**src/rtl/ifetch_unit.sv**
```systemverilog
// Multi-cycle instruction fetch unit: owns the PC, reads instruction memory
// over a one-outstanding req/ack handshake, holds the word in an instruction
// register and hands it to the decoder over valid/ready. The next PC is chosen
// by the decoder's npc_op, which is sampled on the accept edge.
//
// Ports:
//   clk, rst               clock, asynchronous active-high reset
//   imem_req, imem_addr    read request strobe and word address (= pc)
//   imem_ack, imem_rdata   read response strobe and instruction word
//   instr_valid/ready      instruction handshake towards the decoder
//   npc_op                 next-PC select: 0/3 pc+4, 1 branch, 2 jump
//   instr, op, funct       instruction register and its opcode/funct fields
//   pc, pc_plus4           address of instr and its successor (link value)
//   fetch_cnt              instructions accepted since reset
module ifetch_unit #(
    parameter logic [31:0] RESET_PC = 32'h0000_3000
) (
    input  logic        clk,
    input  logic        rst,
    output logic        imem_req,
    output logic [31:0] imem_addr,
    input  logic        imem_ack,
    input  logic [31:0] imem_rdata,
    output logic        instr_valid,
    input  logic        instr_ready,
    input  logic [1:0]  npc_op,
    output logic [31:0] instr,
    output logic [5:0]  op,
    output logic [5:0]  funct,
    output logic [31:0] pc,
    output logic [31:0] pc_plus4,
    output logic [31:0] fetch_cnt
);

    localparam int unsigned XW = 32;
    localparam logic [XW-1:0] PC_INIT  = {RESET_PC[XW-1:2], 2'b00};
    localparam logic [XW-1:0] PC4_INIT = PC_INIT + XW'(4);

    localparam logic [1:0] NPC_SEQ    = 2'd0;
    localparam logic [1:0] NPC_BRANCH = 2'd1;
    localparam logic [1:0] NPC_JUMP   = 2'd2;

    typedef enum logic [1:0] {
        S_FETCH = 2'd0,
        S_WAIT  = 2'd1,
        S_HOLD  = 2'd2
    } state_t;

    state_t          state_q, state_d;
    logic            req_q, req_d;
    logic            valid_q, valid_d;
    logic            ir_load;
    logic            pc_load;
    logic            accept;
    logic [XW-1:0]   pc_q;
    logic [XW-1:0]   pc4_q;
    logic [XW-1:0]   ir_q;
    logic [XW-1:0]   cnt_q;
    logic [XW-1:0]   br_off;
    logic [XW-1:0]   npc;

    assign accept = valid_q && instr_ready;

    // Next-PC selection from the held instruction; all sums wrap mod 2^32.
    always_comb begin
        br_off = {{14{ir_q[15]}}, ir_q[15:0], 2'b00};
        npc    = pc4_q;
        case (npc_op)
            NPC_SEQ:    npc = pc4_q;
            NPC_BRANCH: npc = pc4_q + br_off;
            NPC_JUMP:   npc = {pc4_q[31:28], ir_q[25:0], 2'b00};
            default:    npc = pc4_q;
        endcase
    end

    // State register.
    always_ff @(posedge clk or posedge rst) begin
        if (rst) begin
            state_q <= S_FETCH;
        end else begin
            state_q <= state_d;
        end
    end

    // Next-state and control. The request is a registered pulse: the first
    // FETCH cycle after reset raises it, a FETCH entered on accept already
    // has it raised, and FETCH leaves for WAIT once it has been driven.
    always_comb begin
        state_d = state_q;
        req_d   = 1'b0;
        valid_d = valid_q;
        ir_load = 1'b0;
        pc_load = 1'b0;
        case (state_q)
            S_FETCH: begin
                if (req_q) begin
                    state_d = S_WAIT;
                end else begin
                    req_d = 1'b1;
                end
            end
            S_WAIT: begin
                if (imem_ack) begin
                    ir_load = 1'b1;
                    valid_d = 1'b1;
                    state_d = S_HOLD;
                end
            end
            S_HOLD: begin
                if (accept) begin
                    pc_load = 1'b1;
                    valid_d = 1'b0;
                    req_d   = 1'b1;
                    state_d = S_FETCH;
                end
            end
            default: begin
                valid_d = 1'b0;
                state_d = S_FETCH;
            end
        endcase
    end

    // Datapath registers.
    always_ff @(posedge clk or posedge rst) begin
        if (rst) begin
            req_q   <= 1'b0;
            valid_q <= 1'b0;
            pc_q    <= PC_INIT;
            pc4_q   <= PC4_INIT;
            ir_q    <= '0;
            cnt_q   <= '0;
        end else begin
            req_q   <= req_d;
            valid_q <= valid_d;
            if (ir_load) begin
                ir_q <= imem_rdata;
            end
            if (pc_load) begin
                pc_q  <= npc;
                pc4_q <= npc + XW'(4);
                cnt_q <= cnt_q + XW'(1);
            end
        end
    end

    assign imem_req    = req_q;
    assign imem_addr   = pc_q;
    assign instr_valid = valid_q;
    assign instr       = ir_q;
    assign op          = ir_q[31:26];
    assign funct       = ir_q[5:0];
    assign pc          = pc_q;
    assign pc_plus4    = pc4_q;
    assign fetch_cnt   = cnt_q;

endmodule

```
**config.mk**
```make
export PLATFORM = asap7
export DESIGN_NAME = ifetch_unit
export DESIGN_NICKNAME = d
export VERILOG_FILES = /design/src/rtl/ifetch_unit.sv
export SDC_FILE = /design/constraint.sdc
export NUM_CORES = 1
export LEC_CHECK = 0
export BUFFER_PORTS_ARGS = -buffer_cell BUFx4_ASAP7_75t_R
export CAP_MARGIN = 30
export CELL_PAD_IN_SITES_DETAIL_PLACEMENT = 0
export CELL_PAD_IN_SITES_GLOBAL_PLACEMENT = 1
export CORE_ASPECT_RATIO = 1.2
export CORE_MARGIN = 1
export CORE_UTILIZATION = 49
export CORNER = WC
export CTS_CLUSTER_SIZE = 25
export DETAILED_ROUTE_END_ITERATION = 6
export PLACE_DENSITY = 0.89
export SLEW_MARGIN = 20
export SYNTH_ARGS = -nofsm -noshare
export SYNTH_HDL_FRONTEND = slang
export SYNTH_SLANG_ARGS = --single-unit
```
**constraint.sdc**
```tcl
# times in ps, capacitances in fF
create_clock -name clk -period 2270 [get_ports clk]
set_clock_uncertainty 20 [all_clocks]
set_input_delay 113.5 -clock clk [delete_from_list [all_inputs] [get_ports clk]]
set_output_delay 113.5 -clock clk [all_outputs]
set_load 0.5 [all_outputs]
```
**asap7_excerpts/config.mk**
```make
# Excerpt of asap7/config.mk
# The design's config.mk overrides what is set with ?=.
export DONT_USE_CELLS          = *x1p*_ASAP7* *xp*_ASAP7*
export DONT_USE_CELLS          += SDF* ICG*
export PLACE_DENSITY ?= 0.60
export MIN_ROUTING_LAYER       ?= M2
export MIN_CLK_ROUTING_LAYER   ?= M4
export MAX_ROUTING_LAYER       ?= M7
```
**asap7_excerpts/tech.lef**
```lef
# Excerpt of asap7/lef/asap7_tech_1x_201209.lef
LAYER M2
  TYPE ROUTING ;
  DIRECTION HORIZONTAL ;
  WIDTH 0.018 ;
  PITCH 0.045 0.036 ;
END M2
LAYER M3
  TYPE ROUTING ;
  DIRECTION VERTICAL ;
  PITCH 0.036 ;
  WIDTH 0.018 ;
END M3
LAYER M4
  TYPE ROUTING ;
  DIRECTION HORIZONTAL ;
  PITCH 0.048 ;
  WIDTH 0.024 ;
END M4
LAYER M5
  TYPE ROUTING ;
  DIRECTION VERTICAL ;
  PITCH 0.048 ;
  WIDTH 0.024 ;
END M5
LAYER M6
  TYPE ROUTING ;
  DIRECTION HORIZONTAL ;
  PITCH 0.064 ;
  WIDTH 0.032 ;
END M6
LAYER M7
  TYPE ROUTING ;
  DIRECTION VERTICAL ;
  PITCH 0.064 ;
  WIDTH 0.032 ;
  TYPE ROUTING ;
  DIRECTION VERTICAL ;
END M7
# Excerpt of asap7/lef/asap7sc7p5t_28_R_1x_220121a.lef
SITE asap7sc7p5t
  CLASS CORE ;
  SIZE 0.054 BY 0.270 ;
END asap7sc7p5t
```
**asap7_excerpts/setRC.tcl**
```tcl
# Excerpt of asap7/setRC.tcl
# Resistance in kohm and capacitance in fF, per um of wire. Final timing uses extracted values instead.
set_layer_rc -layer M2 -resistance 4.62311E-02 -capacitance 1.84542E-01
set_layer_rc -layer M3 -resistance 3.63251E-02 -capacitance 1.53955E-01
set_layer_rc -layer M4 -resistance 2.03083E-02 -capacitance 1.89434E-01
set_layer_rc -layer M5 -resistance 1.93005E-02 -capacitance 1.71593E-01
set_layer_rc -layer M6 -resistance 1.18619E-02 -capacitance 1.76146E-01
set_layer_rc -layer M7 -resistance 1.25311E-02 -capacitance 1.47030E-01
set_wire_rc -signal -resistance 3.23151E-02 -capacitance 1.73323E-01
set_wire_rc -clock -resistance 5.13971E-02 -capacitance 1.44549E-01
```
**asap7_excerpts/cells.lib**
```liberty
/* Parts of the Liberty data used for synthesis and timing (excerpt, values as in the source).
   Cells: for some kinds of gate, the type with the most total area after synthesis of run 1. Some
   cells of the worst setup path after layout of run 1 are included. Delay tables are given for some
   arcs of that path. Where several tables fit an arc's edges, the slowest sets its delay; tables
   that set no delay on this path are left out. Further tables are examples, with their first few
   index points only. Units and nominal conditions, the same in each file, are given once. Other
   cells, attributes and tables are omitted. */
/* asap7/lib/NLDM/asap7sc7p5t_AO_RVT_SS_nldm_211120.lib.gz */
library (asap7sc7p5t_AO_RVT_SS_nldm_211120) {
  delay_model : table_lookup;
  capacitive_load_unit (1,ff);
  leakage_power_unit : "1pW";
  time_unit : "1ps";
  voltage_unit : "1V";
  nom_temperature : 100;
  nom_voltage : 0.63;
  operating_conditions (PVT_0P63V_100C) {
    process : 1;
    temperature : 100;
    voltage : 0.63;
  }
  lu_table_template (delay_template_7x7_x1) {
    variable_1 : input_net_transition;
    variable_2 : total_output_net_capacitance;
  }
  cell (AOI221x1_ASAP7_75t_R) {
    area : 0.20412;
    pin (Y) {
      direction : output;
      function : "(!A1 * !B1 * !C) + (!A1 * !B2 * !C) + (!A2 * !B1 * !C) + (!A2 * !B2 * !C)";
      timing () {
        related_pin : "A2";
        timing_sense : negative_unate;
        timing_type : combinational;
        when : "(A1 * B1 * !B2 * !C)";
        cell_rise (delay_template_7x7_x1) {
          index_1 ("5, 10, 20, 40, 80, 160, 320");
          index_2 ("0.72, 1.44, 2.88, 5.76, 11.52, 23.04, 46.08");
          values ( \
            "21.1233, 27.9936, 41.6609, 68.9278, 123.409, 232.338, 450.197", \
            "22.6194, 29.5044, 43.1771, 70.4513, 124.937, 233.881, 451.704", \
            "25.0128, 31.9005, 45.5852, 72.8624, 127.372, 236.283, 454.142", \
            "28.7909, 35.932, 49.656, 76.9673, 131.446, 240.301, 458.223", \
            "33.4983, 41.6473, 56.7392, 84.3036, 138.878, 247.804, 465.574", \
            "38.5365, 48.6047, 66.1746, 96.9976, 153.334, 262.108, 478.957", \
            "42.9057, 55.8943, 77.9152, 114.418, 178.346, 290.634, 508.266" \
          );
        }
      }
    }
    pin (A1) {
      direction : input;
      capacitance : 0.820883;
    }
    pin (A2) {
      direction : input;
      capacitance : 0.775728;
    }
    pin (B1) {
      direction : input;
      capacitance : 0.822134;
    }
    pin (B2) {
      direction : input;
      capacitance : 0.782233;
    }
    pin (C) {
      direction : input;
      capacitance : 0.816621;
    }
  }
}
/* asap7/lib/NLDM/asap7sc7p5t_INVBUF_RVT_SS_nldm_220122.lib.gz */
library (asap7sc7p5t_INVBUF_RVT_SS_nldm_211120) {
  cell (BUFx2_ASAP7_75t_R) {
    area : 0.0729;
    leakage_power () {
      value : 1885.9;
    }
    pin (Y) {
      direction : output;
      function : "A";
    }
    pin (A) {
      direction : input;
      capacitance : 0.5065;
    }
  }
}
/* asap7/lib/NLDM/asap7sc7p5t_SEQ_RVT_SS_nldm_220123.lib */
library (asap7sc7p5t_SEQ_RVT_SS_nldm_220123) {
  power_lut_template (passive_power_template_7x1) {
    variable_1 : input_transition_time;
  }
  cell (DFFASRHQNx1_ASAP7_75t_R) {
    area : 0.37908;
    leakage_power () {
      value : 4004.39;
    }
    pin (QN) {
      direction : output;
      function : "IQN";
    }
    pin (CLK) {
      direction : input;
      capacitance : 0.433982;
      internal_power () {
        when : "(!D * !RESETN * !SETN * !QN)";
        rise_power (passive_power_template_7x1) {
          index_1 ("5, 10, 20");
          values ( \
            "0.212268, 0.210696, 0.208206" \
          );
        }
      }
    }
    pin (D) {
      direction : input;
      capacitance : 0.527811;
    }
    pin (RESETN) {
      direction : input;
      capacitance : 0.704025;
    }
    pin (SETN) {
      direction : input;
      capacitance : 1.02641;
    }
    ff (IQN,IQNN) {
      clear : "!SETN";
      clocked_on : "CLK";
      next_state : "!D";
      preset : "!RESETN";
    }
  }
}
/* asap7/lib/NLDM/asap7sc7p5t_SIMPLE_RVT_SS_nldm_211120.lib.gz */
library (asap7sc7p5t_SIMPLE_RVT_SS_nldm_211120) {
  lu_table_template (delay_template_7x7_x1) {
    variable_1 : input_net_transition;
    variable_2 : total_output_net_capacitance;
  }
  power_lut_template (power_template_7x7_x1) {
    variable_1 : input_transition_time;
    variable_2 : total_output_net_capacitance;
  }
  cell (AND4x1_ASAP7_75t_R) {
    area : 0.10206;
    pin (Y) {
      direction : output;
      function : "(A * B * C * D)";
      timing () {
        related_pin : "C";
        timing_sense : positive_unate;
        timing_type : combinational;
        cell_rise (delay_template_7x7_x1) {
          index_1 ("5, 10, 20, 40, 80, 160, 320");
          index_2 ("0.72, 1.44, 2.88, 5.76, 11.52, 23.04, 46.08");
          values ( \
            "42.6925, 49.1964, 60.2025, 79.7712, 117.068, 190.849, 338.085", \
            "43.8731, 50.4085, 61.403, 80.9783, 118.27, 192.053, 339.292", \
            "45.9436, 52.4657, 63.4462, 83.0144, 120.322, 194.108, 341.348", \
            "49.8562, 56.3401, 67.2773, 86.8373, 124.142, 197.926, 345.17", \
            "56.5809, 63.245, 74.4758, 94.2059, 131.554, 205.337, 352.605", \
            "67.1989, 74.1178, 85.4863, 105.533, 143.366, 217.299, 364.518", \
            "83.2477, 90.7272, 102.639, 123.149, 161.103, 235.43, 382.97" \
          );
        }
      }
    }
    pin (A) {
      direction : input;
      capacitance : 0.553061;
    }
    pin (B) {
      direction : input;
      capacitance : 0.510941;
    }
    pin (C) {
      direction : input;
      capacitance : 0.507309;
    }
    pin (D) {
      direction : input;
      capacitance : 0.526481;
    }
  }
  cell (OR3x2_ASAP7_75t_R) {
    area : 0.10206;
    pin (Y) {
      direction : output;
      function : "(A) + (B) + (C)";
      timing () {
        related_pin : "A";
        timing_sense : positive_unate;
        timing_type : combinational;
        cell_fall (delay_template_7x7_x1) {
          index_1 ("5, 10, 20, 40, 80, 160, 320");
          index_2 ("1.44, 2.88, 5.76, 11.52, 23.04, 46.08, 92.16");
          values ( \
            "51.1194, 57.5381, 67.6837, 84.4046, 114.037, 170.513, 282.342", \
            "51.9509, 58.3748, 68.5143, 85.2434, 114.881, 171.363, 283.191", \
            "54.0732, 60.5037, 70.6478, 87.3701, 117.013, 173.489, 285.343", \
            "59.2447, 65.664, 75.7995, 92.5381, 122.189, 178.692, 290.516", \
            "70.4982, 76.9385, 87.0434, 103.805, 133.522, 190.006, 301.823", \
            "86.8614, 93.5856, 104.203, 121.497, 151.642, 208.072, 319.87", \
            "109.759, 116.902, 127.941, 145.408, 175.981, 233.115, 344.993" \
          );
        }
      }
    }
    pin (A) {
      direction : input;
      capacitance : 0.54974;
    }
    pin (B) {
      direction : input;
      capacitance : 0.50876;
    }
    pin (C) {
      direction : input;
      capacitance : 0.538296;
    }
  }
  cell (XNOR2x2_ASAP7_75t_R) {
    area : 0.16038;
    leakage_power () {
      value : 3279.96;
    }
    pin (Y) {
      direction : output;
      function : "(A * B) + (!A * !B)";
      internal_power () {
        related_pin : "B";
        when : "!A";
        rise_power (power_template_7x7_x1) {
          index_1 ("5, 10");
          index_2 ("1.44, 2.88, 5.76");
          values ( \
            "0.379542, 0.384957, 0.390199", \
            "0.376069, 0.38137, 0.386632" \
          );
        }
      }
    }
    pin (A) {
      direction : input;
      capacitance : 0.902191;
    }
    pin (B) {
      direction : input;
      capacitance : 0.858791;
    }
  }
}
```
---- The excerpt's cells in the synthesized netlist of run 1 ----
cells by type
  cell type                      number  area of all instances (um2)
  DFFASRHQNx1                    130     49.280
  XNOR2x2                        59      9.462
  BUFx2                          117     8.529
  AND4x1                         16      1.633
  AOI221x1                       6       1.225
  OR3x2                          1       0.102
  types not in the excerpt (38)  858     81.021
  total                          1187    151.253

---- Cell delays on the worst setup path of the routed design of run 1 ----
Loads are pin plus wire capacitance. Wire resistance can move a delay away from a plain table lookup.
start of the path
  path type ............................... input port to flip-flop
  input arrival ........................... 113.5 ps
arc by arc
  cell type  timing arc  edges       input wire delay (ps)  input transition (ps)  fanout  load (fF)  arc delay (ps)
  BUFx4      A->Y        rise->rise  0.0                    0.2                    42      35.97      78.7
  INVx1      A->Y        rise->fall  20.6                   161.3                  9       5.35       81.2
  BUFx2      A->Y        fall->fall  0.3                    93.5                   13      12.08      81.7
  AND2x2     B->Y        fall->fall  1.4                    72.3                   12      10.11      73.5
  AOI221x1   A2->Y       fall->rise  1.2                    63.0                   4       3.58       60.2
  AND4x1     C->Y        rise->rise  0.3                    96.5                   4       3.28       79.4
  AND4x1     A->Y        rise->rise  0.2                    60.2                   6       5.34       87.4
  NAND3x1    C->Y        rise->fall  0.5                    89.3                   3       2.31       34.1
  OR5x1      B->Y        fall->fall  0.3                    46.6                   7       6.51       110.6
  OR4x1      B->Y        fall->fall  1.9                    87.6                   10      8.91       117.2
  OR3x2      A->Y        fall->fall  2.6                    110.3                  7       5.38       91.8
  OR5x1      D->Y        fall->fall  0.9                    46.4                   1       0.42       73.9
  OA211x2    C->Y        fall->fall  0.0                    24.6                   1       0.63       58.4
end of the path
  arrival ................................. 1172.0 ps
  required time ........................... 2358.0 ps
  setup slack ............................. 1186.1 ps

==> results of run 1 <==
[cell type report]
type | instances | area share
clock buffer | 17 | 0.0186
clock inverter | 15 | 0.0169
inverter | 147 | 0.0358
multi-input combinational | 779 | 0.474
sequential | 130 | 0.273
tap | 140 | 0.0226
tie | 130 | 0.0315
timing repair buffer | 227 | 0.128
[layer usage]
| metal | vias up | routed length (um) | global-route usage |
|---|---|---|---|
| M6 | 0 | 0 | 0 |
| M3 | 880 | 1860 | 0.232 |
| M7 | - | 0 | 0 |
| M1 | 4353 | - | - |
| M5 | 0 | 112 | 0.0293 |
| M4 | 137 | 428 | 0.0399 |
| M2 | 6660 | 1330 | 0.262 |
[layout by cell type, fill, tap and decap left out, types with 4 or more instances in the layout]
cell | synthesis | layout
XOR2x2 | 18 | 18
AND2x2 | 69 | 69
AO211x2 | 5 | 5
OAI21x1 | 29 | 29
AO21x1 | 72 | 72
OA21x2 | 83 | 83
BUFx4 | 0 | 212
OA211x2 | 22 | 22
AOI221x1 | 6 | 6
AO221x1 | 7 | 7
OR4x1 | 33 | 33
OR2x2 | 29 | 29
AO32x1 | 5 | 5
BUFx10 | 0 | 16
NAND3x1 | 4 | 4
AO22x1 | 9 | 9
OR3x1 | 59 | 59
NAND2x1 | 95 | 95
AOI21x1 | 23 | 23
AOI22x1 | 9 | 9
AOI211x1 | 8 | 8
OR5x1 | 15 | 15
AND4x1 | 16 | 16
BUFx2 | 117 | 11
OA22x2 | 10 | 10
INVx1 | 147 | 146
NOR3x1 | 8 | 8
AND5x1 | 5 | 5
OAI22x1 | 4 | 4
XNOR2x2 | 59 | 59
NOR2x1 | 23 | 23
TIEHIx1 | 1 | 130
MAJx2 | 5 | 5
AND3x1 | 33 | 33
DFFASRHQNx1 | 130 | 130
[critical path, delay by kind of cell]
kind                   cells  cell delay [ps]
AOI/OAI and AO/OA          2              119
buffers and inverters      3              242
and+or+nand+nor            8              668
[worst max-delay path by stage]
stage	end	slack, ps	depth (start not counted)
2_1_floorplan	pc_plus4[31]	1307	17
3_3_place_gp	pc_plus4[31]	1108	13
3_5_place_dp	pc_plus4[31]	1090	13
4_1_cts	pc_plus4[31]	1214	13
5_1_grt	pc_plus4[31]	1175	13
6_report	pc_plus4[31]	1186	13
[cell families (layout without fill, tap and decap cells)]
| kind of cell | Yosys count | in the layout | synth area share |
|---|---|---|---|
| compound gates | 305 | 305 | 0.237 |
| xor+xnor | 78 | 78 | 0.0828 |
| fa+ha+maj | 6 | 6 | 0.00569 |
| buf+inv | 277 | 406 | 0.108 |
| flops | 130 | 130 | 0.326 |
| other cells | 1 | 130 | 0.000289 |
| simple gates | 390 | 390 | 0.240 |
[where the power goes]
| group | internal (mW) | switching, mW | total [mW] |
|---|---|---|---|
| registers | 0.0810 | 0.0331 | 0.114 |
| clock network | 0.0287 | 0.0287 | 0.0575 |
| logic | 0.158 | 0.133 | 0.292 |
[flip-flops by register name, summed over array words and instances (netlist names)]
signal,cells
fetch_cnt,32
imem_addr,32
imem_req,1
instr,32
instr_valid,1
pc_plus4,30
state_q,2
[metrics by stage]
step	instances	total power [mW]	util	instance area (um^2)	setup slack [ps]
6_report	1585	0.464	0.598	181	1186
5_1_grt	1585	0.480	0.598	181	1175
4_1_cts	1580	0.463	0.596	180	1214
3_5_place_dp	1548	0.405	0.574	174	1090
3_3_place_gp	1548	0.403	0.574	174	1108
2_1_floorplan	1316	0.342	-	157	1307
==> flow_metrics.env, run 1 <==
export IMPL_nets=1471
export IMPL_clk_path_buf_depth=2
export IMPL_initial_core_util=0.501
export IMPL_drt_first_iter_violations=321
export IMPL_grt_ovfl_total=0
export IMPL_die_area_um2=383
export IMPL_slowest_delay_ps=117
export IMPL_hold_viol=0
export IMPL_synth_top_area_share=0.326
export IMPL_holdWs_ps=8.63
export IMPL_async_flop_share=1.00
export IMPL_synth_commonest_cells="INVx1 (147), DFFASRHQNx1 (130), BUFx2 (117)"
export IMPL_fin_crit_ps=1084
export IMPL_critPathLaunchType="input port"
export IMPL_regToRegSetupSlack_ps=1210
export IMPL_cts_tree="built"
export IMPL_die_w_um=18.0
export IMPL_hold_path_startpoint="imem_rdata[1]"
export IMPL_std_cell_rows=70
export IMPL_crit_fanout=42
export IMPL_fillers=1697
export IMPL_yosys_top_cells_area="DFFASRHQNx1 (33%), XNOR2x2 (6.3%), BUFx2 (5.6%)"
export IMPL_synth_avg_cell_area_um2=0.127
export IMPL_multi_input_area_um2=85.6
export IMPL_setup_worst_path_end_class="flop"
export IMPL_netlist_area_um2=151
export IMPL_slew_violations=0
export IMPL_numCtsBuffers=17
export IMPL_clock_fmax_ghz=0.923
export IMPL_reg2reg_from="instr[0]"
export IMPL_pin_count=212
export IMPL_worstMarginPinSlew_ps=220
export IMPL_reg2reg_depth=13
export IMPL_cts_setup_buffers=0
export IMPL_clock_sinks=130
export IMPL_clkTransAtPathRegs_ps=25
export IMPL_hold_class="input port to flop"
export IMPL_grt_pass1_vias=10600
export IMPL_yosysMostFrequentCell="INVx1"
export IMPL_leakage_nw=1810
export IMPL_crit_type="input port to flop"
export IMPL_routedWlPerCell_um=2.36
export IMPL_slowest_stage="OR4x1"
export IMPL_antenna_cells=0
export IMPL_cts_resized=0
export IMPL_drt_pass1_iterations=4
export IMPL_outcome="finished, final reports clean"
export IMPL_seqCellArea_um2=49.3
export IMPL_ir_worst_vdd_mv=1.06
export IMPL_ys_warn_count=1
export IMPL_die_h_um=21.2
export IMPL_via_per_inst=7.59
export IMPL_holdPathStages=2
export IMPL_post_route_period_util=0.478
export IMPL_wirelength_mm=3.73
export IMPL_hpwl_mm=2.81
export IMPL_clk_latency_ps=131
export IMPL_cp_arrival_ps=1172
export IMPL_yosysUniqueCellTypes=44
export IMPL_maxCapViolations=0
export IMPL_grt_pass1_wl_mm=5.67
export IMPL_ctsHoldBuffers=0
export IMPL_path_cells="BUFx4 > INVx1 > BUFx2 > AND2x2 > AOI221x1 > AND4x1 > AND4x1 > NAND3x1 > OR5x1 > OR4x1 > OR3x2 > OR5x1 > OA211x2"
export IMPL_num_vias=12000
export IMPL_ant_nets=0
export IMPL_rsz0062_at_grt="no"
export IMPL_ys_flop_type="DFFASRHQNx1"
export IMPL_area_growth_pct=19.4
export IMPL_gp_congestion=0.595
export IMPL_powerDensity_nw_per_um2=2570
export IMPL_yosys_area_top_type="DFFASRHQNx1"
export IMPL_setup_tns_ps=0
export IMPL_core_area_um2=302
export IMPL_grt_max_degree=72
export IMPL_final_layout_size_suffix_gt1_frac=0.397
export IMPL_holdPathEnd="instr[1]"
export IMPL_seq_area_frac_synth=0.326
export IMPL_cts_htree_levels=4
export IMPL_required_ps=2358
export IMPL_synth_seq_cells=130
export IMPL_setup_viol=0
export IMPL_postSynthCellCount=1187
export IMPL_track_usage=0.115
export IMPL_max_slew_margin_rel=0.313
export IMPL_root_buffer="BUFx4"
export IMPL_cp_startpoint="npc_op[1]"
export IMPL_io_buffers=211
export IMPL_r2r_end="pc_plus4[31]"
export IMPL_drc=0
(Power assumes the default switching activity.)
==> run 2, diff against run 1 <==
- CORE_UTILIZATION: 49 -> 45
- PLACE_DENSITY: 0.89 -> 0.83
- clock period: 2270 -> 1135 ps (I/O delays scaled with it)
==> run 2 against run 1 <==
Highest routed layer unchanged. Die area up 8.0%. Setup slack worse by 1100 ps. Sequential cell count unchanged. Final area up 3.4%. Non-clock buffer count up 92.
==> flow_metrics.env, run 2 (synthesized netlist as in run 1, its figures left out) <==
export IMPL_multi_input_area_um2=85.6
export IMPL_root_buffer="BUFx4"
export IMPL_leakage_nw=1900
export IMPL_setup_tns_ps=0
export IMPL_crit_fanout=10
export IMPL_required_ps=1231
export IMPL_p_int_uw=547
export IMPL_hold_class="input port to flop"
export IMPL_track_usage=0.112
export IMPL_outcome="finished, final reports clean"
export IMPL_wirelength_mm=3.84
export IMPL_p_seq_frac=0.245
export IMPL_powerDensity_nw_per_um2=4990
export IMPL_rsz0062_at_grt="no"
export IMPL_p_switching_uw=383
export IMPL_fillers=1823
export IMPL_std_cell_rows=74
export IMPL_slowest_delay_ps=117
export IMPL_slowest_stage="OR4x1"
export IMPL_path_cells="NOR2x1 > FAx1 > MAJx2 > MAJx2 > OR3x1 > AND3x1 > AND4x1 > NAND3x1 > OR5x1 > OR4x1 > OR3x2 > OR5x1 > OA211x2"
export IMPL_pin_count=212
export IMPL_layout_commonest_cell="BUFx4"
export IMPL_nets=1563
export IMPL_drt_first_iter_violations=268
export IMPL_slew_violations=0
export IMPL_clkTransAtPathRegs_ps=24
export IMPL_hold_viol=0
export IMPL_num_vias=12300
export IMPL_setup_viol=0
export IMPL_crit_buf_inv=0
export IMPL_cts_tree="built"
export IMPL_routedWlPerCell_um=2.28
export IMPL_mostFrequentLayoutCells="BUFx4 (212), INVx1 (146), DFFASRHQNx1 (130), TIEHIx1 (130), BUFx2 (101)"
export IMPL_antenna_cells=0
export IMPL_fin_util=0.560
export IMPL_core_area_um2=333
export IMPL_hpwl_mm=2.88
export IMPL_regToRegSetupSlack_ps=100
export IMPL_cts_resized=0
export IMPL_p_clk_frac=0.123
export IMPL_drt_pass1_iterations=4
export IMPL_clock_fmax_ghz=0.966
export IMPL_pwr_share_comb=0.632
export IMPL_ir_worst_vdd_mv=2.66
export IMPL_numCtsBuffers=17
export IMPL_fin_crit_ps=1035
export IMPL_grt_pass1_vias=11100
export IMPL_p_sw_frac=0.411
export IMPL_setup_worst_path_end_class="flop"
export IMPL_grt_pass1_wl_mm=5.87
export IMPL_grt_ovfl_total=0
export IMPL_ant_nets=0
export IMPL_crit_type="flop to flop"
export IMPL_initial_core_util=0.454
export IMPL_die_h_um=22.1
export IMPL_max_slew_margin_rel=0.295
export IMPL_cts_htree_levels=4
export IMPL_drc=0
export IMPL_die_w_um=18.7
export IMPL_gp_congestion=0.605
export IMPL_via_per_inst=7.29
export IMPL_worstMarginPinSlew_ps=226
export IMPL_critPathLaunchType="flop"
export IMPL_die_area_um2=414
export IMPL_final_layout_size_suffix_gt1_frac=0.433
export IMPL_maxCapViolations=0
export IMPL_seqCellArea_um2=49.3
export IMPL_crit_family="simple AND/OR/NAND/NOR gates"
export IMPL_clk_latency_ps=128
export IMPL_clock_sinks=130
export IMPL_clk_path_buf_depth=2
export IMPL_cp_arrival_ps=1131
export IMPL_area_growth_pct=23.5
export IMPL_grt_max_degree=55
export IMPL_io_buffers=211
export IMPL_post_route_period_util=0.912
[run 2: changes by cell type in the layout (fill, tap and decap cells not counted), sizes merged]
cell | before | now
INV | 156 | 155
CKINVDC | 6 | 2
BUF | 244 | 341
[run 2: path summary, 6_finish.rpt]
check	start	endpoint	cells past startpoint
min reg2reg	imem_addr[2]	imem_addr[2]	1
max	instr[0]	pc_plus4[31]	13
max in group asynchronous	rst	pc_plus4[12]	6
max reg2reg	instr[0]	pc_plus4[31]	13
min in group asynchronous	rst	imem_addr[26]	5
min	imem_rdata[27]	instr[27]	4
[run 2: what timing repair did]
action | CTS | global route
hold endpoints to repair | 72 | 20
hold buffers | 70 | 20
setup buffers | 0 | 0
[run 2: worst min-delay path, delay by kind of cell]
kind / cells / cell delay, ps
AO/OA/AOI/OAI: 1 / 34
buffers and inverters: 3 / 87
[run 2: cell type report]
cell class	instances	area share
Multi-Input combinational cell	779	0.458
Sequential cell	130	0.264
Timing Repair Buffer	319	0.159
Inverter	147	0.0347
Tie cell	130	0.0304
Tap cell	148	0.0231
Clock buffer	22	0.0225
Clock inverter	10	0.00812
[run 2: power groups by stage]
| stage | Combinational [mW] | Clock, mW | Sequential [mW] |
|---|---|---|---|
| 3_3_place_gp | 0.576 | 0 | 0.229 |
| 3_5_place_dp | 0.580 | 0 | 0.230 |
| 2_1_floorplan | 0.492 | 0 | 0.191 |
| 5_1_grt | 0.614 | 0.119 | 0.233 |
| 4_1_cts | 0.586 | 0.116 | 0.228 |
| 6_report | 0.589 | 0.115 | 0.229 |
[run 2: through the flow]
stage | worst slack, ps | hold WS (ps) | power, mW | cell area [um^2] | cells
finish | 99.9 | 7.55 | 0.932 | 187 | 1685
CTS | 106 | 1.68 | 0.929 | 185 | 1663
detailed placement | 113 | 63.9 | 0.809 | 174 | 1561
global placement | 124 | 61.7 | 0.805 | 174 | 1559
global route | 73.0 | -0.454 | 0.966 | 187 | 1685
floorplan | 172 | 51.6 | 0.683 | 157 | 1316
[run 2: routing by layer]
layer / global-route usage / up-vias / wire length (um)
M1: - / 4539 / -
M3: 0.229 / 782 / 1910
M2: 0.256 / 6826 / 1430
M7: 0 / - / 0
M6: 0 / 0 / 0
M5: 0.0239 / 0 / 106
M4: 0.0397 / 129 / 397
